===== src/rtl/fft_sram_sequencer_pkg.sv =====
// Shared types and helpers for the FFT job sequencer.
package fft_sram_sequencer_pkg;

    localparam int unsigned DEF_DATA_W  = 128;
    localparam int unsigned DEF_ADDR_W  = 8;
    localparam int unsigned DEF_TIMEOUT = 65535;

    // Point configuration 7 would mean 2048 points, which the engine cannot run.
    localparam logic [2:0] ILLEGAL_CFG = 3'd7;

    typedef enum logic [1:0] {
        ST_IDLE,
        ST_LOAD,
        ST_RUN,
        ST_UNLOAD
    } state_e;

    // Four complex samples per SRAM word: 16<<cfg points -> 4<<cfg words.
    function automatic logic [15:0] cfg_to_words(input logic [2:0] cfg);
        return 16'(4) << cfg;
    endfunction

endpackage


===== src/rtl/fft_sram_sequencer_if.sv =====
// Host load/unload valid-ready streams of the FFT job sequencer.
interface fft_sram_sequencer_if #(
    parameter int unsigned DATA_W = 128
);
    logic              in_valid;
    logic              in_ready;
    logic [DATA_W-1:0] in_data;
    logic              out_valid;
    logic              out_ready;
    logic [DATA_W-1:0] out_data;

    modport master (
        output in_valid, in_data, out_ready,
        input  in_ready, out_valid, out_data
    );

    modport slave (
        input  in_valid, in_data, out_ready,
        output in_ready, out_valid, out_data
    );
endinterface


===== src/rtl/fft_sram_sequencer_skid.sv =====
// Two-entry skid FIFO that absorbs SRAM read latency on the unload path.
module fft_skid_fifo #(
    parameter int unsigned DATA_W = 128
) (
    input  logic              clk,
    input  logic              rst,
    input  logic              push_i,
    input  logic [DATA_W-1:0] data_i,
    input  logic              pop_i,
    input  logic              flush_i,
    output logic [DATA_W-1:0] data_o,
    output logic [1:0]        count_o,
    output logic              full_o,
    output logic              empty_o
);

    logic [DATA_W-1:0] mem_q [2];
    logic              rd_ptr_q;
    logic              wr_ptr_q;
    logic [1:0]        count_q;
    logic              do_push;
    logic              do_pop;

    assign empty_o = (count_q == 2'd0);
    assign full_o  = (count_q == 2'd2);
    assign count_o = count_q;
    assign data_o  = mem_q[rd_ptr_q];
    assign do_pop  = pop_i & ~empty_o;
    assign do_push = push_i & (~full_o | do_pop);

    // Storage, pointers and occupancy; flush discards everything held.
    always_ff @(posedge clk or posedge rst) begin
        if (rst) begin
            for (int i = 0; i < 2; i++) mem_q[i] <= '0;
            rd_ptr_q <= 1'b0;
            wr_ptr_q <= 1'b0;
            count_q  <= 2'd0;
        end else if (flush_i) begin
            rd_ptr_q <= 1'b0;
            wr_ptr_q <= 1'b0;
            count_q  <= 2'd0;
        end else begin
            if (do_push) begin
                mem_q[wr_ptr_q] <= data_i;
                wr_ptr_q        <= ~wr_ptr_q;
            end
            if (do_pop) rd_ptr_q <= ~rd_ptr_q;
            count_q <= count_q + 2'(do_push) - 2'(do_pop);
        end
    end

endmodule


===== src/rtl/fft_sram_sequencer.sv =====
// Sequences one FFT job (load, run, unload) and owns the coefficient SRAM muxes.
module fft_sram_sequencer
    import fft_sram_sequencer_pkg::*;
#(
    parameter int unsigned DATA_W  = DEF_DATA_W,
    parameter int unsigned ADDR_W  = DEF_ADDR_W,
    parameter int unsigned TIMEOUT = DEF_TIMEOUT
) (
    input  logic                 clk,
    input  logic                 rst,
    input  logic                 i_start,
    input  logic [2:0]           i_point_config,
    input  logic                 i_abort,
    fft_sram_sequencer_if.slave  host,
    output logic                 o_busy,
    output logic                 o_done,
    output logic                 o_error,
    output logic                 o_fft_working,
    output logic [2:0]           o_fft_point_config,
    input  logic                 i_fft_done,
    input  logic [ADDR_W-1:0]    i_fft_raddr1,
    input  logic [ADDR_W-1:0]    i_fft_raddr2,
    input  logic [ADDR_W-1:0]    i_fft_waddr1,
    input  logic [ADDR_W-1:0]    i_fft_waddr2,
    input  logic [DATA_W-1:0]    i_fft_wdata1,
    input  logic [DATA_W-1:0]    i_fft_wdata2,
    input  logic                 i_fft_we,
    output logic [ADDR_W-1:0]    o_sram_raddr1,
    output logic [ADDR_W-1:0]    o_sram_raddr2,
    output logic [ADDR_W-1:0]    o_sram_waddr1,
    output logic [ADDR_W-1:0]    o_sram_waddr2,
    output logic [DATA_W-1:0]    o_sram_wdata1,
    output logic [DATA_W-1:0]    o_sram_wdata2,
    output logic                 o_sram_we,
    input  logic [DATA_W-1:0]    i_sram_rdata1
);

    localparam int unsigned CNT_W = ADDR_W + 1;
    localparam int unsigned RUN_W = $clog2(TIMEOUT + 1);

    state_e            state_q;
    logic [2:0]        cfg_q;
    logic [CNT_W-1:0]  load_cnt_q;
    logic [CNT_W-1:0]  rd_cnt_q;
    logic [CNT_W-1:0]  out_cnt_q;
    logic [RUN_W-1:0]  run_cnt_q;
    logic              busy_q;
    logic              done_q;
    logic              error_q;
    logic              working_q;
    logic              in_ready_q;
    logic              rd_pend_q;

    logic [CNT_W-1:0]  words;
    logic [CNT_W-1:0]  last_idx;
    logic              in_hs;
    logic              out_hs;
    logic              rd_issue;
    logic              fifo_push;
    logic [2:0]        occ_after_pop;
    logic [1:0]        fifo_count;
    logic              fifo_full;
    logic              fifo_empty;
    logic [DATA_W-1:0] fifo_data;

    assign words    = CNT_W'(cfg_to_words(cfg_q));
    assign last_idx = words - CNT_W'(1);
    assign in_hs    = in_ready_q & host.in_valid & ~i_abort;
    assign out_hs   = ~fifo_empty & host.out_ready;

    // Credit counts the word leaving this cycle, so a steady ready stream sees no bubbles.
    assign occ_after_pop = 3'(fifo_count) + 3'(rd_pend_q) - 3'(out_hs);
    assign rd_issue  = (state_q == ST_UNLOAD) & (rd_cnt_q < words) & (occ_after_pop < 3'd2);
    assign fifo_push = rd_pend_q & (~fifo_full | out_hs);

    assign o_busy             = busy_q;
    assign o_done             = done_q;
    assign o_error            = error_q;
    assign o_fft_working      = working_q;
    assign o_fft_point_config = cfg_q;
    assign host.in_ready      = in_ready_q;
    assign host.out_valid     = ~fifo_empty;
    assign host.out_data      = fifo_data;

    fft_skid_fifo #(.DATA_W(DATA_W)) u_skid (
        .clk     (clk),
        .rst     (rst),
        .push_i  (fifo_push),
        .data_i  (i_sram_rdata1),
        .pop_i   (out_hs),
        .flush_i (i_abort),
        .data_o  (fifo_data),
        .count_o (fifo_count),
        .full_o  (fifo_full),
        .empty_o (fifo_empty)
    );

    // Job FSM with its counters and registered status outputs; abort overrides all.
    always_ff @(posedge clk or posedge rst) begin
        if (rst) begin
            state_q    <= ST_IDLE;
            cfg_q      <= '0;
            load_cnt_q <= '0;
            rd_cnt_q   <= '0;
            out_cnt_q  <= '0;
            run_cnt_q  <= '0;
            busy_q     <= 1'b0;
            done_q     <= 1'b0;
            error_q    <= 1'b0;
            working_q  <= 1'b0;
            in_ready_q <= 1'b0;
            rd_pend_q  <= 1'b0;
        end else begin
            done_q <= 1'b0;
            if (i_abort) begin
                state_q    <= ST_IDLE;
                busy_q     <= 1'b0;
                working_q  <= 1'b0;
                in_ready_q <= 1'b0;
                rd_pend_q  <= 1'b0;
            end else begin
                case (state_q)
                    ST_IDLE: begin
                        if (i_start) begin
                            if (i_point_config == ILLEGAL_CFG) begin
                                error_q <= 1'b1;
                            end else begin
                                error_q    <= 1'b0;
                                cfg_q      <= i_point_config;
                                load_cnt_q <= '0;
                                state_q    <= ST_LOAD;
                                busy_q     <= 1'b1;
                                in_ready_q <= 1'b1;
                            end
                        end
                    end
                    ST_LOAD: begin
                        if (in_hs) begin
                            load_cnt_q <= load_cnt_q + CNT_W'(1);
                            if (load_cnt_q == last_idx) begin
                                state_q    <= ST_RUN;
                                in_ready_q <= 1'b0;
                                working_q  <= 1'b1;
                                run_cnt_q  <= '0;
                            end
                        end
                    end
                    ST_RUN: begin
                        if (i_fft_done) begin
                            state_q   <= ST_UNLOAD;
                            working_q <= 1'b0;
                            rd_cnt_q  <= '0;
                            out_cnt_q <= '0;
                            rd_pend_q <= 1'b0;
                        end else if (run_cnt_q == RUN_W'(TIMEOUT - 1)) begin
                            error_q   <= 1'b1;
                            state_q   <= ST_IDLE;
                            working_q <= 1'b0;
                            busy_q    <= 1'b0;
                        end else begin
                            run_cnt_q <= run_cnt_q + RUN_W'(1);
                        end
                    end
                    ST_UNLOAD: begin
                        rd_pend_q <= rd_issue;
                        if (rd_issue) rd_cnt_q <= rd_cnt_q + CNT_W'(1);
                        if (out_hs) begin
                            out_cnt_q <= out_cnt_q + CNT_W'(1);
                            if (out_cnt_q == last_idx) begin
                                done_q  <= 1'b1;
                                state_q <= ST_IDLE;
                                busy_q  <= 1'b0;
                            end
                        end
                    end
                    default: state_q <= ST_IDLE;
                endcase
            end
        end
    end

    // SRAM ownership mux: host writes in LOAD, engine in RUN, unload reads in UNLOAD.
    always_comb begin
        o_sram_raddr1 = '0;
        o_sram_raddr2 = '0;
        o_sram_waddr1 = '0;
        o_sram_waddr2 = '0;
        o_sram_wdata1 = '0;
        o_sram_wdata2 = '0;
        o_sram_we     = 1'b0;
        case (state_q)
            ST_LOAD: begin
                o_sram_waddr1 = load_cnt_q[ADDR_W-1:0];
                o_sram_wdata1 = host.in_data;
                o_sram_we     = in_hs;
            end
            ST_RUN: begin
                o_sram_raddr1 = i_fft_raddr1;
                o_sram_raddr2 = i_fft_raddr2;
                o_sram_waddr1 = i_fft_waddr1;
                o_sram_waddr2 = i_fft_waddr2;
                o_sram_wdata1 = i_fft_wdata1;
                o_sram_wdata2 = i_fft_wdata2;
                o_sram_we     = i_fft_we;
            end
            ST_UNLOAD: begin
                o_sram_raddr1 = rd_cnt_q[ADDR_W-1:0];
            end
            default: ;
        endcase
    end

endmodule

===== src/flat_wrapper.sv =====
// flat-port wrapper written by rule: the top's interface ports become plain ports
module fft_sram_sequencer_flat import fft_sram_sequencer_pkg::*;
#(
    parameter int unsigned DATA_W  = DEF_DATA_W,
    parameter int unsigned ADDR_W  = DEF_ADDR_W,
    parameter int unsigned TIMEOUT = DEF_TIMEOUT
)
  (clk, rst, i_start, i_point_config, i_abort, o_busy, o_done, o_error, o_fft_working, o_fft_point_config, i_fft_done, i_fft_raddr1, i_fft_raddr2, i_fft_waddr1, i_fft_waddr2, i_fft_wdata1, i_fft_wdata2, i_fft_we, o_sram_raddr1, o_sram_raddr2, o_sram_waddr1, o_sram_waddr2, o_sram_wdata1, o_sram_wdata2, o_sram_we, i_sram_rdata1, host_in_valid, host_in_data, host_out_ready, host_in_ready, host_out_valid, host_out_data);
  fft_sram_sequencer_if #(.DATA_W(DATA_W)) host_i ();
  input  logic clk;
  input  logic rst;
  input  logic i_start;
  input  logic [2:0] i_point_config;
  input  logic i_abort;
  output logic o_busy;
  output logic o_done;
  output logic o_error;
  output logic o_fft_working;
  output logic [2:0] o_fft_point_config;
  input  logic i_fft_done;
  input  logic [ADDR_W-1:0] i_fft_raddr1;
  input  logic [ADDR_W-1:0] i_fft_raddr2;
  input  logic [ADDR_W-1:0] i_fft_waddr1;
  input  logic [ADDR_W-1:0] i_fft_waddr2;
  input  logic [DATA_W-1:0] i_fft_wdata1;
  input  logic [DATA_W-1:0] i_fft_wdata2;
  input  logic i_fft_we;
  output logic [ADDR_W-1:0] o_sram_raddr1;
  output logic [ADDR_W-1:0] o_sram_raddr2;
  output logic [ADDR_W-1:0] o_sram_waddr1;
  output logic [ADDR_W-1:0] o_sram_waddr2;
  output logic [DATA_W-1:0] o_sram_wdata1;
  output logic [DATA_W-1:0] o_sram_wdata2;
  output logic o_sram_we;
  input  logic [DATA_W-1:0] i_sram_rdata1;
  input wire logic [$bits(host_i.in_valid)-1:0] host_in_valid;
  input wire logic [$bits(host_i.in_data)-1:0] host_in_data;
  input wire logic [$bits(host_i.out_ready)-1:0] host_out_ready;
  output wire logic [$bits(host_i.in_ready)-1:0] host_in_ready;
  output wire logic [$bits(host_i.out_valid)-1:0] host_out_valid;
  output wire logic [$bits(host_i.out_data)-1:0] host_out_data;
  assign host_i.in_valid = host_in_valid;
  assign host_i.in_data = host_in_data;
  assign host_i.out_ready = host_out_ready;
  assign host_in_ready = host_i.in_ready;
  assign host_out_valid = host_i.out_valid;
  assign host_out_data = host_i.out_data;
  fft_sram_sequencer #(.DATA_W(DATA_W), .ADDR_W(ADDR_W), .TIMEOUT(TIMEOUT)) u_core (.clk(clk), .rst(rst), .i_start(i_start), .i_point_config(i_point_config), .i_abort(i_abort), .host(host_i), .o_busy(o_busy), .o_done(o_done), .o_error(o_error), .o_fft_working(o_fft_working), .o_fft_point_config(o_fft_point_config), .i_fft_done(i_fft_done), .i_fft_raddr1(i_fft_raddr1), .i_fft_raddr2(i_fft_raddr2), .i_fft_waddr1(i_fft_waddr1), .i_fft_waddr2(i_fft_waddr2), .i_fft_wdata1(i_fft_wdata1), .i_fft_wdata2(i_fft_wdata2), .i_fft_we(i_fft_we), .o_sram_raddr1(o_sram_raddr1), .o_sram_raddr2(o_sram_raddr2), .o_sram_waddr1(o_sram_waddr1), .o_sram_waddr2(o_sram_waddr2), .o_sram_wdata1(o_sram_wdata1), .o_sram_wdata2(o_sram_wdata2), .o_sram_we(o_sram_we), .i_sram_rdata1(i_sram_rdata1));
endmodule

===== config.mk =====
export PLATFORM = asap7
export DESIGN_NAME = fft_sram_sequencer_flat
export DESIGN_NICKNAME = d
export VERILOG_FILES = /design/src/rtl/fft_sram_sequencer_pkg.sv /design/src/rtl/fft_sram_sequencer_if.sv /design/src/rtl/fft_sram_sequencer_skid.sv /design/src/rtl/fft_sram_sequencer.sv /design/src/flat_wrapper.sv
export SDC_FILE = /design/constraint.sdc
export NUM_CORES = 1
export LEC_CHECK = 0
export ABC_AREA = 1
export BUFFER_PORTS_ARGS = -buffer_cell BUFx2_ASAP7_75t_R
export CAP_MARGIN = 20
export CORE_ASPECT_RATIO = 0.5
export CORE_MARGIN = 1
export CORE_UTILIZATION = 23
export CORNER = BC
export CTS_BUF_LIST = BUFx4_ASAP7_75t_R BUFx8_ASAP7_75t_R
export CTS_CLUSTER_DIAMETER = 50
export CTS_CLUSTER_SIZE = 20
export DETAILED_ROUTE_END_ITERATION = 16
export GPL_ROUTABILITY_DRIVEN = 1
export MAX_ROUTING_LAYER = M5
export SETUP_SLACK_MARGIN = 40.0
export SLEW_MARGIN = 10
export SYNTH_ARGS = -nofsm -noshare
export SYNTH_HDL_FRONTEND = slang
export SYNTH_HIERARCHICAL = 1
export SYNTH_MINIMUM_KEEP_SIZE = 0
export SYNTH_SLANG_ARGS = --single-unit

===== constraint.sdc =====
# times in ps, capacitances in fF
create_clock -name clk -period 882 [get_ports clk]
set_clock_uncertainty 10 [all_clocks]
set_input_delay 88.2 -clock clk [delete_from_list [all_inputs] [get_ports clk]]
set_output_delay 88.2 -clock clk [all_outputs]
set_load 5 [all_outputs]

==> results of run 1 <==
through the flow:
step	util, %	hold WS (ps)
final	30.1	20.5
after global routing	30.1	13.6
after CTS	30.1	11.6
after detailed placement	29.8	27.8
after global placement	29.8	28.0
after floorplan	-	26.3
worst max-delay path by stage:
stage	depth (start not counted)	startpoint	slack, ps	end
floorplan	1	rst	289	u_core/u_skid/count_o[0]$_DFF_PP0_
global placement	6	u_core/state_q[1]$_DFFE_PP0P_	374	o_sram_wdata1[113]
detailed placement	6	u_core/state_q[1]$_DFFE_PP0P_	367	o_sram_wdata1[85]
CTS	6	u_core/state_q[1]$_DFFE_PP0P_	283	o_sram_wdata1[85]
global route	6	u_core/state_q[1]$_DFFE_PP0P_	259	o_sram_wdata1[113]
finish	6	u_core/state_q[1]$_DFFE_PP0P_	279	o_sram_wdata1[76]
metal layers:
metal	global-route usage, %	routed length, um
M2	24.0	4890
M3	16.1	4690
M4	9.29	2330
M5	7.38	1570
M6	-	0
M7	-	0
state kept, by name, summed over array words and instances, names as in the netlist, 2 cells and up:
| signal | count |
|---|---|
| u_core/run_cnt_q | 16 |
| u_core/state_q | 2 |
| u_core/u_skid/count_o | 2 |
| u_core/rd_cnt_q | 9 |
| u_core/out_cnt_q | 9 |
| u_core/u_skid/mem_q | 256 |
| u_core/o_fft_point_config | 3 |
| u_core/load_cnt_q | 9 |
final cells by class:
class	instances	area [um2]
clock buffers	19	3.32
tie cells	314	13.7
fillers	5898	852
repair buffers	998	73.4
well taps	228	6.65
clock inverters	2	0.175
multi-input cells	1428	141
flip-flops and latches	314	119
inverters	221	9.99
where the power goes:
group	switching (mW)	leakage, nW	internal (mW)
Clock	0.179	3.02	0.100
Combinational	0.864	166	0.563
Sequential	0.0888	37.0	0.560
placed cells by master (no fill, tap or decap), types with 5 or more instances in the layout:
master and count:
AND2x2_ASAP7_75t_R 17, AND3x1_ASAP7_75t_R 291, AO21x1_ASAP7_75t_R 139, AO21x2_ASAP7_75t_R 18
AO22x1_ASAP7_75t_R 146, AOI21x1_ASAP7_75t_R 16, BUFx2_ASAP7_75t_R 980, BUFx3_ASAP7_75t_R 11
BUFx6f_ASAP7_75t_R 7, BUFx8_ASAP7_75t_R 19, DFFASRHQNx1_ASAP7_75t_R 314, INVx1_ASAP7_75t_R 211
NAND2x1_ASAP7_75t_R 345, NAND2x2_ASAP7_75t_R 7, NAND3x1_ASAP7_75t_R 5, NOR2x1_ASAP7_75t_R 88
NOR2x2_ASAP7_75t_R 5, OA21x2_ASAP7_75t_R 269, OAI21x1_ASAP7_75t_R 36, TIEHIx1_ASAP7_75t_R 314
XOR2x1_ASAP7_75t_R 5, XOR2x2_ASAP7_75t_R 14
critical path, cell delays in order, from the launching register on:
cell and delay (ps):
DFFASRHQNx1_ASAP7_75t_R 58, INVx3_ASAP7_75t_R 49, NAND2x2_ASAP7_75t_R 65, INVx2_ASAP7_75t_R 88
BUFx3_ASAP7_75t_R 65, AO22x1_ASAP7_75t_R 39, BUFx2_ASAP7_75t_R 22
cells by family after synthesis:
family                     count (synthesis)
AOI/OAI and AO/OA                        629
xor gates and xnor gates                  22
buffers and inverters                    393
DFF                                      314
other                                      2
and+or+nand+nor                          776
adders and majority gates                  1
==> results_dict.tcl, run 1 <==
set metrics [dict create \
    combinational_family_with_the_most_area_after_synthesis "simple AND/OR/NAND/NOR gates" \
    regToRegStartpoint "u_core/u_skid/count_o[0]$_DFF_PP0_" \
    detailed_place_hpwl_um 10800 \
    adder_cell_share_of_the_synthesized_area_pct 0.0463 \
    report.power.total_mw 2.36 \
    tightest_slew_ps 288 \
    clkTransAtPathRegs_ps 24 \
    global_route.overflow_total 0 \
    vias 26600 \
    hold_buffers 0 \
    worst-r2r-cell-count 10 \
    tritoncts "built" \
    first_global_vias 23800 \
    fin_tns_setup_ps 0 \
    critPathMaxFanout 80 \
    drt-vias-per-instance 7.55 \
    async_set_or_reset_flop_fraction_in_the_synthesized_netlist_pct 100 \
    post-place-cells 3503 \
    maxCapViolCount 0 \
    post-synth-top-area-fraction_pct 42.0 \
    postSynthAreaPerCell_um2 0.133 \
    period_minus_slack_ps 603 \
    post_cts_resize_count 0 \
    p_per_area_mw_per_mm2 6410 \
    first_pass_grt_wire_length_um 18000 \
    worstSetupEndpointType "output port" \
    initial_utilization_pct 23.3 \
    period_share_pct 68.3 \
    detailedRoute.firstIterationViolations 604 \
    drt_pass1_iterations 4 \
    netlist_instances 2137 \
    ant_nets 0 \
    maximum_number_of_pins_on_one_net_before_global_route_repair 158 \
    flow.area_growth_from_synthesis_pct 29.5 \
    max_freq_ghz 1.66 \
    numCtsBuffers 19 \
    num_rows 91 \
    count_of_buffers_from_port_buffering 980 \
    globalRouteTotalUtil_pct 14.6 \
    cts_sinks 314 \
    hold_path_cells 2 \
    yosysUniqueCellTypes 41 \
    synth.cells.most_frequent "NAND2x1_ASAP7_75t_R, DFFASRHQNx1_ASAP7_75t_R, AND3x1_ASAP7_75t_R" \
    synth_simple_gate_area_share_pct 24.5 \
    yosys_warnings 34 \
    placement.setup.worst_slack_ps 367 \
    yosysSeqAreaShare_pct 42.0 \
    synth-main-ff-cell "DFFASRHQNx1_ASAP7_75t_R" \
    clockRootBuffer "BUFx8_ASAP7_75t_R" \
    htree_num_levels 1 \
    hold_viol 0 \
    synth_largest_area_cell "DFFASRHQNx1_ASAP7_75t_R" \
    arrival_ps 505 \
    timing.hold.worst_endpoint "u_core/u_skid/mem_q[228]$_DFFE_PP0P_" \
    placed_cell_area_um2 364 \
    ir_drop_v 0.00177 \
    worst_slack_ps 279 \
    post_synth_xor_area_fraction_pct 1.28 \
    layout.cell_area.non_filler_um2 367 \
    drt-wirelength-per-cell_um 3.82 \
    hp-start "i_sram_rdata1[100]" \
    synth.area.top_cells "DFFASRHQNx1_ASAP7_75t_R, NAND2x1_ASAP7_75t_R, OA21x2_ASAP7_75t_R, AND3x1_ASAP7_75t_R, AO22x1_ASAP7_75t_R" \
    power.static_leakage_nw 206 \
    routability_congestion_estimate 0.845 \
    hold_class "in -> reg" \
    post-cts-setup-buffer-count 0 \
    r2r-end "u_core/u_skid/mem_q[52]$_DFFE_PP0P_" \
    core_region_area_mm2 0.00122 \
    reg2reg_slack_ps 328 \
    drive_gt1_share_pct 41.5 \
    detail_route.drc_violations 0 \
    die_h_um 26.8 \
    post-synth-top-count-cell "NAND2x1_ASAP7_75t_R" \
    synth_compound_area_share_pct 23.8 \
    status "complete, no violations" \
    final-setup-viol-count 0 \
    critPathRequiredTime_ps 784 \
    start_kind "register" \
    antenna_cells_inserted 0 \
    finalMaxSlewViolations 0 \
    rsz0062_at_grt "no" \
    max-clock-path-buffers 3 \
    number_of_flip_flops_and_latches_in_the_synthesized_netlist 314 \
    dieWidth_um 51.7 \
    pin_count 981 \
    die_area_mm2 0.00139 \
    critPathKind "reg -> out" \
    drt_wl_total_um 13500 \
    final-instance-count-excl-fill 3524 \
    fin_nets 3851 \
    syn-cell-area_um2 284 \
    timing.slew.headroom_pct 9.94 \
    worstSkewPairLatency_ps 69 \
]
Note: power is estimated with default switching activity, not from simulation.
==> run 2: changes to the inputs <==
- ABC_AREA: 1 -> 0
- clock period: 882 -> 510 ps (I/O delays scaled with it)
==> results_dict.tcl, run 2 <==
set metrics [dict create \
    critPathMaxFanout 69 \
    synth-main-ff-cell "DFFASRHQNx1_ASAP7_75t_R" \
    postSynthAreaPerCell_um2 0.131 \
    drive_gt1_share_pct 50.1 \
    critPathKind "reg -> out" \
    htree_num_levels 1 \
    numCtsBuffers 19 \
    power.share.clock_pct 8.1 \
    arrival_ps 367 \
    post-synth-top-area-fraction_pct 41.7 \
    async_set_or_reset_flop_fraction_in_the_synthesized_netlist_pct 100 \
    fin_nets 4172 \
    power.switching_fraction_pct 45.7 \
    tritoncts "built" \
    status "complete, no violations" \
    largest_register_ffs 256 \
    worstSetupEndpointType "output port" \
    number_of_flip_flops_and_latches_in_the_synthesized_netlist 314 \
    timing.slew.headroom_pct 4.29 \
    timing.hold.ws_ps 9.06 \
    maximum_number_of_pins_on_one_net_before_global_route_repair 165 \
    initial_utilization_pct 23.3 \
    first_pass_grt_wire_length_um 19200 \
    maxCapViolCount 0 \
    syn-cell-area_um2 286 \
    p_comb_share_pct 64.4 \
    wl_m3_um 5040 \
    first_global_vias 25900 \
    start_kind "register" \
    detailed_place_hpwl_um 11100 \
    synth.cells.most_frequent "OA21x2_ASAP7_75t_R, INVx1_ASAP7_75t_R, DFFASRHQNx1_ASAP7_75t_R" \
    registers_with_the_most_flip_flops "u_core/u_skid/mem_q x256, u_core/run_cnt_q x16" \
    die_area_mm2 0.00140 \
    register_area_um2 119 \
    period_share_pct 83.9 \
    n_fill_cell 5839 \
    yosys_warnings 34 \
    multi_input_comb_area_um2 135 \
    num_rows 91 \
    route.m4.wl_um 2750 \
    yosysUniqueCellTypes 45 \
    core_region_area_mm2 0.00122 \
    layout.cell_area.non_filler_um2 389 \
    count_of_buffers_from_port_buffering 980 \
    m2_length_um 5230 \
    drt_wl_total_um 14300 \
    dieWidth_um 51.8 \
    internal-power_mw 3.26 \
    routability_congestion_estimate 1.13 \
    hold_class "in -> reg" \
    mostFrequentLayoutCells "BUFx2_ASAP7_75t_R, OA21x2_ASAP7_75t_R, DFFASRHQNx1_ASAP7_75t_R, TIEHIx1_ASAP7_75t_R, INVx1_ASAP7_75t_R" \
    timing.critical_path.slowest_stage_cell "INVx1_ASAP7_75t_R" \
    top_reg_by_flops "u_core/u_skid/mem_q" \
    cts_sinks 314 \
    worstSkewPairLatency_ps 69 \
    ir_drop_v 0.00415 \
    pin_count 981 \
    vias 29100 \
    ant_nets 0 \
    global_route.overflow_total 0 \
    post-place-cells 3542 \
    post-synth-top-count-cell "OA21x2_ASAP7_75t_R" \
    final-instance-count-excl-fill 3845 \
    max_freq_ghz 2.34 \
    p_per_area_mw_per_mm2 15400 \
    detail_route.drc_violations 0 \
    drt-vias-per-instance 7.58 \
    globalRouteTotalUtil_pct 15.3 \
    tightest_slew_ps 306 \
    drt-wirelength-per-cell_um 3.72 \
    power.static_leakage_nw 197 \
    hold_viol 0 \
    report.power.total_mw 6.00 \
    power.switching_mw 2.74 \
    die_h_um 26.9 \
    critPathRequiredTime_ps 449 \
    finalMaxSlewViolations 0 \
    synth_largest_area_cell "DFFASRHQNx1_ASAP7_75t_R" \
    flow.area_growth_from_synthesis_pct 36.2 \
    max-clock-path-buffers 3 \
    period_minus_slack_ps 428 \
    synth.area.top_cells "DFFASRHQNx1_ASAP7_75t_R, OA21x2_ASAP7_75t_R, AO22x1_ASAP7_75t_R, AND3x1_ASAP7_75t_R, NAND2x1_ASAP7_75t_R" \
    netlist_instances 2188 \
    clockRootBuffer "BUFx8_ASAP7_75t_R" \
    clkTransAtPathRegs_ps 22 \
    critPathMaxStageDelay_ps 61 \
    share_seq_of_total_power_pct 27.5 \
    detailedRoute.firstIterationViolations 745 \
    final-setup-viol-count 0 \
    yosysSeqAreaShare_pct 41.7 \
    drt_pass1_iterations 4 \
    worstPathCellList "INVx1, AND2x2, BUFx3, AO22x1, BUFx2" \
    placed_cell_area_um2 364 \
    rsz0062_at_grt "no" \
    fin_tns_setup_ps 0 \
    layout_commonest_cell "BUFx2_ASAP7_75t_R" \
    antenna_cells_inserted 0 \
]
[run 2: cell types whose count changed after synthesis, sizes merged, moves of 19 or more]
cell,change
OR3,+161
NOR2,-83
NAND2,-188
AND3,-114
BUF,+26
OAI21,-19
OA21,+132
INV,+101
[run 2: layer usage]
metal	GRT usage, %	share of wire, %	vias to the layer above
M5	5.55	9.0	0
M2	26.4	37	15400
M4	10.3	19	976
M6	-	0	0
M1	-	-	9943
M7	-	0	-
M3	17.2	35	2828
[run 2: logic make-up after synthesis]
group,share of synthesized area [%]
AO/OA/AOI/OAI,28.7
XOR/XNOR,0.562
buffers and inverters,11.0
flip-flops,41.7
other,0.0306
AND/OR/NAND/NOR,18.0
[run 2: repair_timing]
item / CTS / global route
setup buffers: 0 / 0
endpoints found under the hold margin: 281 / 0
resized for setup: 0 / 0
hold buffers: 278 / 0
[run 2: per-stage QoR]
step / setup WS, ps / util [%]
after detailed placement: 167 / 29.7
after CTS: 98.3 / 31.7
after floorplan: 206 / -
final: 82.2 / 31.8
after global placement: 163 / 29.7
after global routing: 74.0 / 31.8
[run 2: power by group through the flow]
stage | combinational (mW) | sequential [mW] | clock (mW)
global route | 3.97 | 1.67 | 0.521
detailed placement | 3.73 | 1.68 | 0
floorplan | 2.86 | 1.63 | 0
global placement | 3.72 | 1.67 | 0
finish | 3.86 | 1.65 | 0.485
CTS | 3.82 | 1.65 | 0.492
[run 2: final timing paths]
path	to	start	slack (ps)	cells past startpoint
worst max-delay path	o_sram_wdata1[72]	u_core/state_q[0]$_DFFE_PP0P_	82	5
worst min-delay path	u_core/o_fft_point_config[0]$_DFFE_PP0P_	i_point_config[0]	9	4
worst max register to register	u_core/u_skid/mem_q[122]$_DFFE_PP0P_	u_core/u_skid/count_o[0]$_DFF_PP0_	105	10
worst min register to register	u_core/o_busy$_DFFE_PP0P_	u_core/o_busy$_DFFE_PP0P_	29	1
max in group asynchronous	u_core/u_skid/mem_q[95]$_DFFE_PP0P_	rst	357	5
min in group asynchronous	u_core/u_skid/mem_q[85]$_DFFE_PP0P_	rst	15	4
[run 2: cell type report]
cell class	count	share of cell area [%]
flip-flops and latches	314	30.6
repair buffers	1294	24.8
clock buffers	19	0.855
tie cells	314	3.53
inverters	322	3.69
well taps	228	1.71
clock inverters	2	0.0450
multi-input cells	1352	34.7
[run 2: critical path, delay by kind of cell, from the launching register on]
| kind | cells | cell delay [ps] |
|---|---|---|
| buffers and inverters | 3 | 114 |
| AO/OA/AOI/OAI | 1 | 47 |
| flip-flops | 1 | 44 |
| AND/OR/NAND/NOR | 1 | 36 |
==> run 3: changes to the inputs <==
- clock period: 510 -> 345 ps (I/O delays scaled with it)
==> results_dict.tcl, run 3 (synthesized netlist as in run 2, its figures left out) <==
set metrics [dict create \
    antenna_cells_inserted 0 \
    max_freq_ghz 2.85 \
    worstSkewPairLatency_ps 69 \
    drt-wirelength-per-cell_um 3.43 \
    flow.area_growth_from_synthesis_pct 45.6 \
    path_delay_family "compound AO/OA/AOI/OAI gates" \
    registers_with_the_most_flip_flops "u_core/u_skid/mem_q x256, u_core/run_cnt_q x16" \
    count_of_buffers_from_port_buffering 980 \
    drt_wl_total_um 14200 \
    hold_viol 0 \
    status "complete, but fails checks" \
    placement.setup.worst_slack_ps 27.6 \
    tightest_slew_ps 276 \
    die_area_mm2 0.00140 \
    critPathMaxFanout 129 \
    clockRootBuffer "BUFx8_ASAP7_75t_R" \
    layout_commonest_cell "BUFx2_ASAP7_75t_R" \
    tritoncts "built" \
    critPathRequiredTime_ps 399 \
    period_minus_slack_ps 350 \
    crit_path_frequent_cell "OA21x2_ASAP7_75t_R" \
    critPathMaxStageDelay_ps 48 \
    fin_nets 4456 \
    maximum_number_of_pins_on_one_net_before_global_route_repair 130 \
    grt.m2_usage_pct 25.0 \
    clkTransAtPathRegs_ps 20 \
    num_rows 91 \
    timing.critical_path.slowest_stage_cell "DFFASRHQNx1_ASAP7_75t_R" \
    numCtsBuffers 19 \
    ir_drop_v 0.00471 \
    top_reg_by_flops "u_core/u_skid/mem_q" \
    post-route-util_pct 34.0 \
    start_kind "register" \
    critPathKind "reg -> reg" \
    global_route.overflow_total 0 \
    cts_sinks 314 \
    rsz0062_at_grt "yes" \
    maxCapViolCount 0 \
    detail_route.drc_violations 0 \
    timing.slew.headroom_pct 13.8 \
    detailed_place_hpwl_um 10900 \
    power.static_leakage_nw 220 \
    dieWidth_um 51.8 \
    initial_utilization_pct 23.3 \
    detailedRoute.firstIterationViolations 552 \
    drive_gt1_share_pct 54.8 \
    die_h_um 26.9 \
    drt_pass1_iterations 7 \
    largest_register_ffs 256 \
    worstPathCellList "BUFx3, INVx3, AND2x2, INVx1, OA21x2, OA31x2, BUFx24, AO21x1, OA21x2, BUFx2" \
    period_share_pct 102 \
    grt_use_m3_pct 17.6 \
    worst_slack_ps -5.46 \
    htree_num_levels 1 \
    final-setup-viol-count 14 \
    core_region_area_mm2 0.00122 \
    p_per_area_mw_per_mm2 22900 \
    first_pass_grt_wire_length_um 19000 \
    reg2reg_slack_ps -5 \
    worstSetupEndpointType "register" \
    routability_congestion_estimate 1.02 \
    max-clock-path-buffers 3 \
    failed_checks "setup timing" \
    drt-vias-per-instance 7.30 \
    hold_class "in -> reg" \
    arrival_ps 404 \
    critical_path.n_buffers_inverters 5 \
    mostFrequentLayoutCells "BUFx2_ASAP7_75t_R, OA21x2_ASAP7_75t_R, DFFASRHQNx1_ASAP7_75t_R, TIEHIx1_ASAP7_75t_R, INVx1_ASAP7_75t_R" \
    globalRouteTotalUtil_pct 15.0 \
    pin_count 981 \
    ant_nets 0 \
    finalMaxSlewViolations 0 \
    vias 30100 \
    grt-busiest-layer "M2" \
    grt_util_m4_pct 10.3 \
    first_global_vias 27200 \
]
[run 3: cell type report]
cell class | instances | area [um2]
Tie cell | 314 | 13.7
Inverter | 322 | 14.4
Clock buffer | 19 | 3.32
Fill cell | 5837 | 808
Timing Repair Buffer | 1578 | 122
Tap cell | 228 | 6.65
Multi-Input combinational cell | 1352 | 137
Clock inverter | 2 | 0.175
Sequential cell | 314 | 119
[run 3: worst min-delay path: stages]
cell and delay, ps:
BUFx2_ASAP7_75t_R 12, BUFx2_ASAP7_75t_R 12, BUFx2_ASAP7_75t_R 13, OA21x2_ASAP7_75t_R 16, BUFx2_ASAP7_75t_R 12
[run 3: per-stage QoR]
stage	total power [mW]	instances	hold WS, ps	instance area (um2)	TNS, ps
global route	9.79	4129	1.89	416	0
detailed placement	8.06	3567	28.4	367	0
global placement	8.04	3567	29.4	367	0
floorplan	6.62	2500	19.1	299	0
CTS	9.35	4109	0.0550	411	0
finish	9.53	4129	7.72	416	-45.3
[run 3: worst paths after layout]
kind	from	endpoint	cells after the start
setup reg to reg	u_core/u_skid/count_o[1]$_DFF_PP0_	u_core/u_skid/mem_q[150]$_DFFE_PP0P_	10
max in group asynchronous	rst	u_core/u_skid/mem_q[226]$_DFFE_PP0P_	6
setup / recovery	u_core/u_skid/count_o[1]$_DFF_PP0_	u_core/u_skid/mem_q[150]$_DFFE_PP0P_	10
hold / removal	i_sram_rdata1[110]	u_core/u_skid/mem_q[238]$_DFFE_PP0P_	5
min in group asynchronous	rst	u_core/u_skid/mem_q[84]$_DFFE_PP0P_	5
hold reg to reg	u_core/o_busy$_DFFE_PP0P_	u_core/o_busy$_DFFE_PP0P_	1
[run 3: report_power, final]
group          internal, mW  total, mW  switching (mW)
Sequential             2.04       2.43           0.391
Combinational          2.97       6.39            3.41
Clock                 0.255      0.715           0.460
[run 3: what timing repair did]
action	4_1_cts	5_1_grt
endpoints found under the setup margin	354	350
gates resized for setup	63	58
gates cloned	3	11
pin swaps	7	12
hold endpoints to repair	370	0
hold buffers	511	0
setup buffers	7	9
[run 3: per-layer routing]
| layer | routed length [um] | share of wire, % |
|---|---|---|
| M2 | 4960 | 35 |
| M3 | 5220 | 37 |
| M4 | 2820 | 20 |
| M5 | 1170 | 8.2 |
| M6 | 0 | 0 |
| M7 | 0 | 0 |
